--- src/rtl/temp_mon_pkg.sv ---
// Shared types and widths for the temperature-monitor scheduler.
package temp_mon_pkg;

  localparam int BASE_W = 5;
  localparam int COEF_W = 4;
  localparam int VAL_W  = 4;
  localparam int CNT_W  = 4;
  localparam int GAP_W  = 8;

  typedef enum logic [2:0] {
    ST_IDLE   = 3'd0,
    ST_SETTLE = 3'd1,
    ST_SAMPLE = 3'd2,
    ST_UPDATE = 3'd3,
    ST_GAP    = 3'd4
  } state_e;

  typedef enum logic [1:0] {
    CLS_NORMAL = 2'd0,
    CLS_LOW    = 2'd1,
    CLS_HIGH   = 2'd2
  } cls_e;

  // High outranks low when the detector raises both flags.
  function automatic cls_e classify(input logic low, input logic high);
    cls_e c;
    if (high) begin
      c = CLS_HIGH;
    end else if (low) begin
      c = CLS_LOW;
    end else begin
      c = CLS_NORMAL;
    end
    return c;
  endfunction

endpackage

--- src/rtl/temp_mon_debounce.sv ---
// Per-channel debounce: tracks the last class and its run length, and
// drives the low/high alarm once the run reaches DEBOUNCE samples.
module temp_mon_debounce
  import temp_mon_pkg::*;
#(
  parameter int DEBOUNCE = 3
) (
  input  logic clk,
  input  logic rst_n,
  input  logic clr,
  input  logic upd,
  input  cls_e cls,
  output logic low_alarm,
  output logic high_alarm
);

  localparam logic [CNT_W-1:0] DEB_MAX = CNT_W'(DEBOUNCE);

  cls_e             cls_r;
  logic [CNT_W-1:0] cnt_r;
  logic [CNT_W-1:0] cnt_next_s;

  // Run length after this sample: saturate on a repeat, restart at 1 on a change.
  always_comb begin
    cnt_next_s = 4'd1;
    if (cls == cls_r) begin
      if (cnt_r >= DEB_MAX) begin
        cnt_next_s = DEB_MAX;
      end else begin
        cnt_next_s = cnt_r + 4'd1;
      end
    end else begin
      cnt_next_s = 4'd1;
    end
  end

  // Class/count history and alarm state; a clear wipes history but keeps alarms.
  always_ff @(posedge clk or negedge rst_n) begin
    if (!rst_n) begin
      cls_r      <= CLS_NORMAL;
      cnt_r      <= 4'd0;
      low_alarm  <= 1'b0;
      high_alarm <= 1'b0;
    end else if (clr) begin
      cls_r <= CLS_NORMAL;
      cnt_r <= 4'd0;
    end else if (upd) begin
      cls_r <= cls;
      cnt_r <= cnt_next_s;
      if (cnt_next_s == DEB_MAX) begin
        low_alarm  <= (cls == CLS_LOW);
        high_alarm <= (cls == CLS_HIGH);
      end
    end
  end

endmodule

--- src/rtl/temp_monitor_scheduler.sv ---
// Round-robin scheduler sharing one external abnormality detector across
// NUM_SENSORS channels, with per-channel debounced low/high alarms.
module temp_monitor_scheduler
  import temp_mon_pkg::*;
#(
  parameter int NUM_SENSORS = 4,
  parameter int DEBOUNCE    = 3,
  parameter int SCAN_GAP    = 4
) (
  input  logic                               clk,
  input  logic                               rst_n,
  input  logic                               enable,
  input  logic                               cfgWe,
  input  logic [BASE_W-1:0]                  cfgBaseTemp,
  input  logic [COEF_W-1:0]                  cfgTempCoef,
  input  logic [VAL_W*NUM_SENSORS-1:0]       sensorValues,
  input  logic [NUM_SENSORS-1:0]             sensorValid,
  output logic [BASE_W-1:0]                  detBaseTemp,
  output logic [COEF_W-1:0]                  detTempCoef,
  output logic [VAL_W-1:0]                   detSensorValue,
  input  logic                               detLow,
  input  logic                               detHigh,
  output logic [$clog2(NUM_SENSORS)-1:0]     curChannel,
  output logic [NUM_SENSORS-1:0]             lowAlarm,
  output logic [NUM_SENSORS-1:0]             highAlarm,
  output logic                               alarmIrq,
  output logic                               scanDone
);

  localparam int               CH_W     = $clog2(NUM_SENSORS);
  localparam logic [CH_W-1:0]  CH_LAST  = CH_W'(NUM_SENSORS - 1);
  localparam logic [GAP_W-1:0] GAP_LAST = GAP_W'(SCAN_GAP - 1);

  state_e             st_r;
  logic [CH_W-1:0]    ch_r;
  logic [GAP_W-1:0]   gap_r;
  logic               valid_r;
  cls_e               samp_cls_r;
  logic               stop_s;
  logic               restart_s;
  logic               clr_s;
  logic               upd_s;
  logic [NUM_SENSORS-1:0] low_s;
  logic [NUM_SENSORS-1:0] high_s;
  logic [NUM_SENSORS-1:0] low_prev_r;
  logic [NUM_SENSORS-1:0] high_prev_r;

  assign curChannel = ch_r;
  assign lowAlarm   = low_s;
  assign highAlarm  = high_s;

  // Abort conditions: enable drop wins over a config-write restart.
  always_comb begin
    stop_s    = (st_r != ST_IDLE) && !enable;
    restart_s = (st_r != ST_IDLE) && enable && cfgWe;
    clr_s     = (st_r != ST_IDLE) && cfgWe;
    upd_s     = (st_r == ST_UPDATE) && valid_r && !stop_s && !restart_s;
  end

  // Scan FSM: settle/sample/update per channel, then an optional idle gap.
  always_ff @(posedge clk or negedge rst_n) begin
    if (!rst_n) begin
      st_r           <= ST_IDLE;
      ch_r           <= {CH_W{1'b0}};
      gap_r          <= 8'd0;
      valid_r        <= 1'b0;
      samp_cls_r     <= CLS_NORMAL;
      detSensorValue <= 4'd0;
      scanDone       <= 1'b0;
    end else begin
      scanDone <= 1'b0;
      if (stop_s) begin
        st_r  <= ST_IDLE;
        ch_r  <= {CH_W{1'b0}};
        gap_r <= 8'd0;
      end else if (restart_s) begin
        st_r  <= ST_SETTLE;
        ch_r  <= {CH_W{1'b0}};
        gap_r <= 8'd0;
      end else begin
        case (st_r)
          ST_IDLE: begin
            if (enable) begin
              st_r <= ST_SETTLE;
              ch_r <= {CH_W{1'b0}};
            end
          end
          ST_SETTLE: begin
            detSensorValue <= sensorValues[int'(ch_r)*VAL_W +: VAL_W];
            valid_r        <= sensorValid[ch_r];
            st_r           <= ST_SAMPLE;
          end
          ST_SAMPLE: begin
            samp_cls_r <= classify(detLow, detHigh);
            st_r       <= ST_UPDATE;
          end
          ST_UPDATE: begin
            if (ch_r == CH_LAST) begin
              scanDone <= 1'b1;
              ch_r     <= {CH_W{1'b0}};
              gap_r    <= 8'd0;
              st_r     <= (SCAN_GAP == 0) ? ST_SETTLE : ST_GAP;
            end else begin
              ch_r <= ch_r + CH_W'(1);
              st_r <= ST_SETTLE;
            end
          end
          ST_GAP: begin
            if (gap_r == GAP_LAST) begin
              gap_r <= 8'd0;
              st_r  <= ST_SETTLE;
            end else begin
              gap_r <= gap_r + 8'd1;
            end
          end
          default: begin
            st_r <= ST_IDLE;
          end
        endcase
      end
    end
  end

  // Factory config registers load on any write strobe, whatever the FSM state.
  always_ff @(posedge clk or negedge rst_n) begin
    if (!rst_n) begin
      detBaseTemp <= 5'd0;
      detTempCoef <= 4'd0;
    end else if (cfgWe) begin
      detBaseTemp <= cfgBaseTemp;
      detTempCoef <= cfgTempCoef;
    end
  end

  // IRQ one cycle after any alarm bit differs from its previous value.
  always_ff @(posedge clk or negedge rst_n) begin
    if (!rst_n) begin
      low_prev_r  <= {NUM_SENSORS{1'b0}};
      high_prev_r <= {NUM_SENSORS{1'b0}};
      alarmIrq    <= 1'b0;
    end else begin
      low_prev_r  <= low_s;
      high_prev_r <= high_s;
      alarmIrq    <= (|(low_s ^ low_prev_r)) | (|(high_s ^ high_prev_r));
    end
  end

  for (genvar i = 0; i < NUM_SENSORS; i++) begin : g_ch
    temp_mon_debounce #(.DEBOUNCE(DEBOUNCE)) u_deb (
      .clk        (clk),
      .rst_n      (rst_n),
      .clr        (clr_s),
      .upd        (upd_s && (ch_r == CH_W'(i))),
      .cls        (samp_cls_r),
      .low_alarm  (low_s[i]),
      .high_alarm (high_s[i])
    );
  end

endmodule
--- config.mk ---
export PLATFORM = ihp-sg13g2
export DESIGN_NAME = temp_monitor_scheduler
export DESIGN_NICKNAME = d
export VERILOG_FILES = /design/src/rtl/temp_mon_pkg.sv /design/src/rtl/temp_mon_debounce.sv /design/src/rtl/temp_monitor_scheduler.sv
export SDC_FILE = /design/constraint.sdc
export NUM_CORES = 1
export LEC_CHECK = 0
export BUFFER_PORTS_ARGS = -buffer_cell sg13g2_buf_2
export CORE_ASPECT_RATIO = 0.9
export CORE_MARGIN = 20
export CORE_UTILIZATION = 55
export DETAILED_ROUTE_END_ITERATION = 8
export PLACE_DENSITY = 0.81
export SLEW_MARGIN = 20
export SYNTH_ARGS = -nofsm -noshare
export SYNTH_HDL_FRONTEND = slang
export SYNTH_SLANG_ARGS = --single-unit
--- constraint.sdc ---
create_clock -name clk -period 1.6 [get_ports clk]
set_input_delay 0.32 -clock clk [delete_from_list [all_inputs] [get_ports clk]]
set_output_delay 0.32 -clock clk [all_outputs]
set_load 0.02 [all_outputs]
After elaboration in Yosys (flattened, before gate mapping)
Cells that the tools add are included.

storage, ports and cells
  output and inout port bits = 25
  register bits after elaboration = 71
  logic and storage cells = 149
  input bits = 35

cells by class
  multiplexer cells = 48
  equal/unequal tests = 21
  order comparisons = 5
  reductions and logical operators = 34
  bitwise logic cells = 6
  shift-type cells = 1
  add/sub/neg operators = 6

operator list
  cell                 count
  $mux 4               16
  $mux 8               4
  $mux 2               13
  $reduce_and 3->1     6
  $add 4x1->4 const B  4
  $eq 4x2->1 const B   4
  $ge 4x2->1 const B   4
  $pmux 8 s2           1
  $shiftx 16x5->4      1
  $mux 3               5
  $pmux 3 s5           1
  $logic_and 1x1->1    11
  $add 8x1->8 const B  1
  $eq 2x2->1           4
  $eq 8x2->1 const B   1
  $ne 4x4->1 const B   2
  $reduce_bool 2->1    4
  $reduce_bool 4->1    2
  $reduce_or 4->1      2
  $xor 4x4->4          2
  $eq 2x2->1 const B   3
  $eq 3x2->1 const B   2
  $mux 1               6
  $reduce_and 2->1     3
  other kinds (14)     19

Logic depth before layout (Yosys ltp)
Gate-level depths: netlist of the first run.

  depth in word-level cells = 8
  gate-level depth with buffers = 6
  depth with buffers taken out = 4

Hierarchy
A second synthesis of the first run with hierarchy kept.

unflattened totals
  cells, all modules = 271
  area, all modules = 5543.0 µm²

modules (own cells, without submodules)
  module                  seq. area each (µm²)  times used  area an instance (µm²)  cells an instance
  temp_monitor_scheduler  1910.6                1           3452.8                  163
  temp_mon_debounce       293.9                 4           522.5                   27

Least setup slack after synthesis of the first run
No wires, ideal clock.

  path type = input-to-reg
  from = in cfgWe
  to = reg g_ch[1].u_deb.high_alarm
  arrival time = 1.127 ns
  setup slack = 0.350 ns
  buffers on the path = 1
  stages = 5
  library setup time = 0.122 ns
  required time = 1.478 ns
  path through = buf_8 nand2b_2 or4_1 nor4_2 mux2_1

on the way
  cells in the longest elaborated chain, start to end = 5
  elaborated cells between the ends (all ways) = 7
  classes of those cells = 1 x bitwise; 6 x reduce/logical

RTL lines
  what                                   line                           source
  start, declared                        temp_monitor_scheduler.sv:13   input logic cfgWe,
  $logic_and 1x1->1                      temp_monitor_scheduler.sv:55   restart_s = (st_r != ST_IDLE) && enable && cfgWe;
  $logic_not 1->1                        temp_monitor_scheduler.sv:57   upd_s = (st_r == ST_UPDATE) && valid_r && !stop_s && !restart_s;
  $logic_and 1x1->1                      temp_monitor_scheduler.sv:57
  $logic_and 1x1->1                      temp_monitor_scheduler.sv:153  .upd (upd_s && (ch_r == CH_W'(i))),
  $reduce_and 3->1 (no source line) (*)  n/a
  end signal, assigned                   temp_mon_debounce.sv:52        high_alarm <= (cls == CLS_HIGH);
  end, declared                          temp_mon_debounce.sv:14        output logic high_alarm

Every way passes the cells marked *; elsewhere a longest branch is shown, timed or not.
A chain may end at the register's enable or synchronous reset.

Worst setup path after layout of the first run
  from = reg ch_r[1], in the netlist curChannel[1]
  to = out curChannel[1]

RTL lines
  what                    line                          source
  start, declared         temp_monitor_scheduler.sv:35  logic [CH_W-1:0] ch_r;
  start signal, assigned  temp_monitor_scheduler.sv:64  ch_r <= {CH_W{1'b0}};
  start signal, assigned  temp_monitor_scheduler.sv:74  ch_r <= {CH_W{1'b0}};
  start signal, assigned  temp_monitor_scheduler.sv:78  ch_r <= {CH_W{1'b0}};
  end, declared           temp_monitor_scheduler.sv:23  output logic [$clog2(NUM_SENSORS)-1:0] curChannel,

No word-level cell between the ends.

==> results of run 1 <==
[path summary, 6_finish.rpt]
path / cells past startpoint / end / slack [ns] / from
worst max-delay path: 2 / curChannel[1] / 0.31 / curChannel[1]
worst min-delay path: 2 / detTempCoef[3] / 0.19 / cfgTempCoef[3]
worst max register to register: 4 / g_ch[2].u_deb.high_alarm / 0.32 / st_r[2]
worst min register to register: 0 / low_prev_r[2] / 0.24 / g_ch[2].u_deb.low_alarm
max in group asynchronous: 3 / detBaseTemp[0] / 0.87 / rst_n
min in group asynchronous: 1 / g_ch[0].u_deb.cls_r[0] / 0.21 / rst_n
[layout by cell type, fill, tap and decap left out, types with 3 or more instances in the layout]
cell type  netlist  final
dfrbpq_1        63     63
buf_2            1     60
mux2_1          33     33
buf_1           14     22
inv_1           17     18
buf_8            3     16
xor2_1          14     14
nor2b_1         13     13
nand2_1         13     13
o21ai_1         13     13
nand3_1          8      8
nor2_1           8      8
a22oi_1          8      8
and2_1           8      8
a21oi_1          7      7
nand4_1          7      7
a21o_1           6      6
mux4_1           5      5
nor4_2           5      5
nor4_1           4      4
nand2b_1         4      4
and3_1           3      3
xnor2_1          3      3
[logic make-up (layout without fill, tap and decap cells)]
family | after synthesis | count (layout) | synth area share
xor+xnor | 17 | 17 | 0.0437
mux | 38 | 38 | 0.140
simple gates | 86 | 86 | 0.155
buf+inv | 36 | 117 | 0.0511
compound gates | 35 | 35 | 0.0636
flops | 63 | 63 | 0.547
[per-layer routing]
layer   global-route usage  part of all wire  up-vias
Metal2               0.187              0.55     1039
Metal4                   0             0.023        0
Metal3               0.102              0.43       47
Metal1                   -                 -     1173
Metal5                   0                 0        -
[final cells by class]
class	count	area share
repair buffers	82	0.107
multi-input cells	176	0.347
flip-flops and latches	63	0.471
clock buffers	17	0.0598
inverters	17	0.0141
clock inverters	1	0.000831
[state kept, by name, indices dropped and copies added (netlist names), 3 cells and up]
signal	flops
detTempCoef	4
st_r	3
g_ch.u_deb.cls_r	8
low_prev_r	4
high_prev_r	4
g_ch.u_deb.high_alarm	4
detBaseTemp	5
gap_r	8
detSensorValue	4
g_ch.u_deb.cnt_r	8
g_ch.u_deb.low_alarm	4
[report_power, final]
group          switching [mW]  total (mW)  internal [mW]
Sequential             0.0315        2.24           2.21
Clock                   0.422        1.18          0.753
Combinational           0.165       0.298          0.132
Total                   0.619        3.71           3.09
==> results.cfg, run 1 <==
[min_path]
hold_path.class = in -> reg

[run_status]
status = finished with violations
failed_checks = max-fanout violations

[synthesis]
synth_area_leader_cell = dfrbpq_1
avgSynthCellArea_um2 = 20.5
synth_area_leaders = dfrbpq_1 (55%), mux2_1 (11%), xor2_1 (3.6%), mux4_1 (3.4%), nor2b_1 (2.1%)
seq_area_frac_synth = 0.547
synth_nets = 310
synth.distinct_cells = 33
synthMostInstantiatedCell = dfrbpq_1
synthesis.area_um2 = 5650
ys_ff_latch = 63
yosys_warnings = 1
synthTopCellsByCount = dfrbpq_1 (63), mux2_1 (33), inv_1 (17)
syn_inst = 275
ys.flop_type = dfrbpq_1
synth_top_cell_area_share = 0.547

[detailed_routing]
first_pass_iters = 4
drt-total-wl_mm = 9.71
dr_total_vias = 2259
vias_per_cell = 6.35
drt-metal2-wl_mm = 5.35
route.metal4.wl_um = 220
drtIter0Drc = 149
post_drt_wl_per_cell_um = 27.3
ant_nets = 0
dr_wl_metal3_mm = 4.13
drc = 0

[cts]
cts.path.max_buffers = 2
cts.sinks = 63
hold_buffers = 0
clkTransAtPathRegs_ns = 0.03
cts_root_buffer = buf_4
postCtsSetupRepairBufs = 0
cts_resized = 0
cts.htree.levels = 4
clk_latency_ns = 0.33
cts_buffers = 17
cts_tree = built

[worst_setup_path]
worstPathMaxFanout = 6
cp.arrival_ns = 0.97
worstSetupEndpointType = output port
worstSetupPathType = reg -> out
start_kind = flop
worst_ep_required_time_ns = 1.28
cp_top_family = buffers and inverters
crit_chain = buf_1, buf_2
cp_num_buf_inv = 2
crit_slowest_cell = buf_1
cpPeakStageDelay_ns = 0.24

[final_layout]
n_antenna_cell = 0
drive_gt1_frac = 0.239
ff_latch_area_um2 = 3090
multi_input_area_um2 = 2270
syn_to_final_growth_pct = 16.0
final_net_count = 392
fill_cells = 442
fin_util = 0.678
fin_area_um2 = 6550
layoutNonFillerInstCount = 356

[floorplanning]
n_tap_cell = 0
rows = 24
die_w_um = 147
die_y_um = 136
ios = 60
initial_utilization = 0.584
die_area_um2 = 20000
core_um2 = 9670

[timing]
fin_crit_sh = 0.805
hold_violations = 0
drv_fanout = 1
slew_headroom = 0.844
worst_pin_slew_ns = 0.391
finalSetupTns_ns = 0
max_freq_mhz = 776
setup_viol = 0
final.min_clock_period_ns = 1.29
drv_slew = 0
rsz0062_at_grt = false
whs_ns = 0.186
setup_ws_ns = 0.312
fin_skew_ns = 0.00353

[placement]
numPortBuffers = 59
dpl-instance-area_um2 = 6150
place_ws_ns = 0.212
dp_hpwl_mm = 7.44
dp_cells = 338
place_congestion = 0.522

[run]
cap_violations = 0

[pwr]
p_leak_nw = 240
power.density_nw_per_um2 = 566
vdd_ir_drop_max_mv = 4.60
p_total_mw = 3.71

[global_route]
antenna_found_initial = 0
grt_max_degree = 17
grt_usage = 0.0692
grt-ovfl-total = 0
grt_pass1_vias = 2310
grt_first_pass_wirelength_mm = 15.1
No activity file was read; power rests on OpenSTA's default activity.
==> run 2: changes to the inputs <==
--- a/config.mk
+++ b/config.mk
@@ -8,9 +8,9 @@
 export BUFFER_PORTS_ARGS = -buffer_cell sg13g2_buf_2
 export CORE_ASPECT_RATIO = 0.9
 export CORE_MARGIN = 20
-export CORE_UTILIZATION = 55
+export CORE_UTILIZATION = 50
 export DETAILED_ROUTE_END_ITERATION = 8
-export PLACE_DENSITY = 0.81
+export PLACE_DENSITY = 0.78
 export SLEW_MARGIN = 20
 export SYNTH_ARGS = -nofsm -noshare
 export SYNTH_HDL_FRONTEND = slang
==> constraint.sdc (replaced) <==
create_clock -name clk -period 1.04 [get_ports clk]
set_input_delay 0.208 -clock clk [delete_from_list [all_inputs] [get_ports clk]]
set_output_delay 0.208 -clock clk [all_outputs]
set_load 0.02 [all_outputs]
==> run 2 against run 1 <==
The run ends with max-fanout violations, negative setup slack unresolved. Sequential share of layout area decreased by 5.2 points. Critical path depth up 4. Worst setup slack got worse by 0.39 ns. Sequential cell count unchanged. Sequential power rose by 54%. Die area rose by 7.1%. Register-to-register slack got worse by 0.40 ns. First-iteration DRC count is 23% lower. Cell area increased by 13%. Final cell count grew 19%. Critical endpoint is now g_ch[3].u_deb.high_alarm. Largest cell class unchanged.
==> results.cfg, run 2 (same netlist as run 1, synthesis figures left out) <==
[detailed_routing]
drtIter0Drc = 114
dr_total_vias = 2485
drc = 0
post_drt_wl_per_cell_um = 25.1
drt-total-wl_mm = 10.6
vias_per_cell = 5.87
ant_nets = 0
first_pass_iters = 4

[timing]
fin_crit_sh = 1.07
slew_headroom = 0.911
drv_slew = 0
hold_violations = 0
rsz0062_at_grt = true
max_freq_mhz = 897
drv_fanout = 1
setup_ws_ns = -0.0752
setup_viol = 25
fin_skew_ns = 0.00419
final.min_clock_period_ns = 1.12
worst_pin_slew_ns = 0.222
finalSetupTns_ns = -0.484

[pwr]
p_sw_mw = 1.03
p_leak_nw = 257
vdd_ir_drop_max_mv = 14.0
power.density_nw_per_um2 = 815
p_seq_frac = 0.574
power_frac_clock = 0.334
switching_share = 0.171
p_total_mw = 6.02
pwr-share-comb = 0.093
power.internal_mw = 4.99

[final_layout]
fin_area_um2 = 7390
n_antenna_cell = 0
syn_to_final_growth_pct = 30.8
final_net_count = 445
largestRegisters = g_ch.u_deb.cls_r (8), g_ch.u_deb.cnt_r (8), gap_r (8)
drive_gt1_frac = 0.322
final_cell_mix = buf_2 (75), buf_1 (58), dfrbpq_1 (56), mux2_1 (32), buf_8 (27)
mostFrequentLayoutCell = buf_2

[min_path]
hold_path.class = in -> reg

[cts]
cts_root_buffer = buf_4
clkTransAtPathRegs_ns = 0.03
cts_buffers = 17
cts.sinks = 63
cts.htree.levels = 4
clk_latency_ns = 0.33
cts_tree = built
cts.path.max_buffers = 2

[global_route]
grt_pass1_vias = 2543
grt_usage = 0.0668
grt_max_degree = 17
grt-ovfl-total = 0
grt_first_pass_wirelength_mm = 16.3
grt_util_metal4 = 0
busiest_layer = Metal2
grt_use_metal2 = 0.175
antenna_found_initial = 0
use_metal3 = 0.102

[placement]
place_congestion = 0.588
numPortBuffers = 59
dpl-instance-area_um2 = 6630
dp_hpwl_mm = 7.85

[run_status]
failed_checks = max-fanout violations, negative setup slack
status = finished with violations

[floorplanning]
initial_utilization = 0.534
die_w_um = 152
ios = 60
n_tap_cell = 0
die_y_um = 141
die_area_um2 = 21400
core_um2 = 10600
rows = 25

[worst_setup_path]
worstSetupPathType = reg -> reg
cp.arrival_ns = 1.32
worst_ep_required_time_ns = 1.25
cpPeakStageDelay_ns = 0.22
worstSetupEndpointType = flop
start_kind = flop
worstPathMaxFanout = 3
crit_slowest_cell = nand4_1
crit_chain = buf_8, nor2b_2, nand4_1, nor4_2, buf_2, mux2_1

[run]
cap_violations = 0
## run 2: cell types whose count changed in the layout (fill, tap and decap cells not counted), moves of 3 or more
cell	delta
a21oi_2	+3
nor2b_2	+3
buf_2	+15
buf_1	+36
a21oi_1	-3
nand2_1	-3
nand2_2	+3
buf_4	+4
buf_8	+11
dfrbpq_2	+7
dfrbpq_1	-7
nor2b_1	-3
## run 2: area by class of cell
| class | instances | area (um^2) |
|---|---|---|
| clock buffers | 31 | 494 |
| clock inverters | 1 | 5.44 |
| multi-input cells | 176 | 2330 |
| fillers | 469 | 3180 |
| inverters | 17 | 92.5 |
| flip-flops and latches | 63 | 3100 |
| repair buffers | 135 | 1360 |
## run 2: final timing paths
path	startpoint	to	slack (ns)	cells after the start
max reg2reg	st_r[2]	g_ch[3].u_deb.high_alarm	-0.08	6
min	cfgTempCoef[2]	detTempCoef[2]	0.08	2
min in group asynchronous	rst_n	g_ch[3].u_deb.cls_r[0]	0.15	1
max	st_r[2]	g_ch[3].u_deb.high_alarm	-0.08	6
min reg2reg	g_ch[3].u_deb.low_alarm	low_prev_r[3]	0.24	0
max in group asynchronous	rst_n	g_ch[2].u_deb.cnt_r[1]	0.62	3
## run 2: per-layer routing
| layer | routed length [um] | part of all wire |
|---|---|---|
| Metal2 | 5880 | 0.55 |
| Metal3 | 4580 | 0.43 |
| Metal4 | 173 | 0.016 |
| Metal5 | 0 | 0 |
## run 2: critical path: cells and delay by family (launching register included)
family                 cells  cell delay, ns
DFF                        1            0.19
muxes                      1            0.16
and+or+nand+nor            3            0.44
buffers and inverters      2            0.21
## run 2: through the flow
step / util / std cells / setup WS, ns / hold slack [ns]
2_1_floorplan: - / 275 / -0.101 / 0.219
3_3_place_gp: 0.627 / 378 / -0.125 / 0.238
3_5_place_dp: 0.627 / 378 / -0.148 / 0.239
4_1_cts: 0.683 / 415 / -0.0450 / 0.0701
5_1_grt: 0.699 / 423 / -0.132 / 0.0534
6_report: 0.699 / 423 / -0.0752 / 0.0772
## run 2: what timing repair did
action                     4_1_cts  5_1_grt
setup buffers                    5        8
gates resized for setup         15       18
hold buffers                     0        0
setup endpoints to repair       29       40
pin swaps                        8       17
## run 2: power groups by stage
stage / Clock, mW / Sequential [mW] / Combinational (mW)
final: 2.01 / 3.45 / 0.557
after floorplan: 0 / 3.50 / 0.239
after CTS: 2.03 / 3.45 / 0.537
after global routing: 2.14 / 3.46 / 0.600
after detailed placement: 0 / 3.48 / 0.525
after global placement: 0 / 3.47 / 0.511
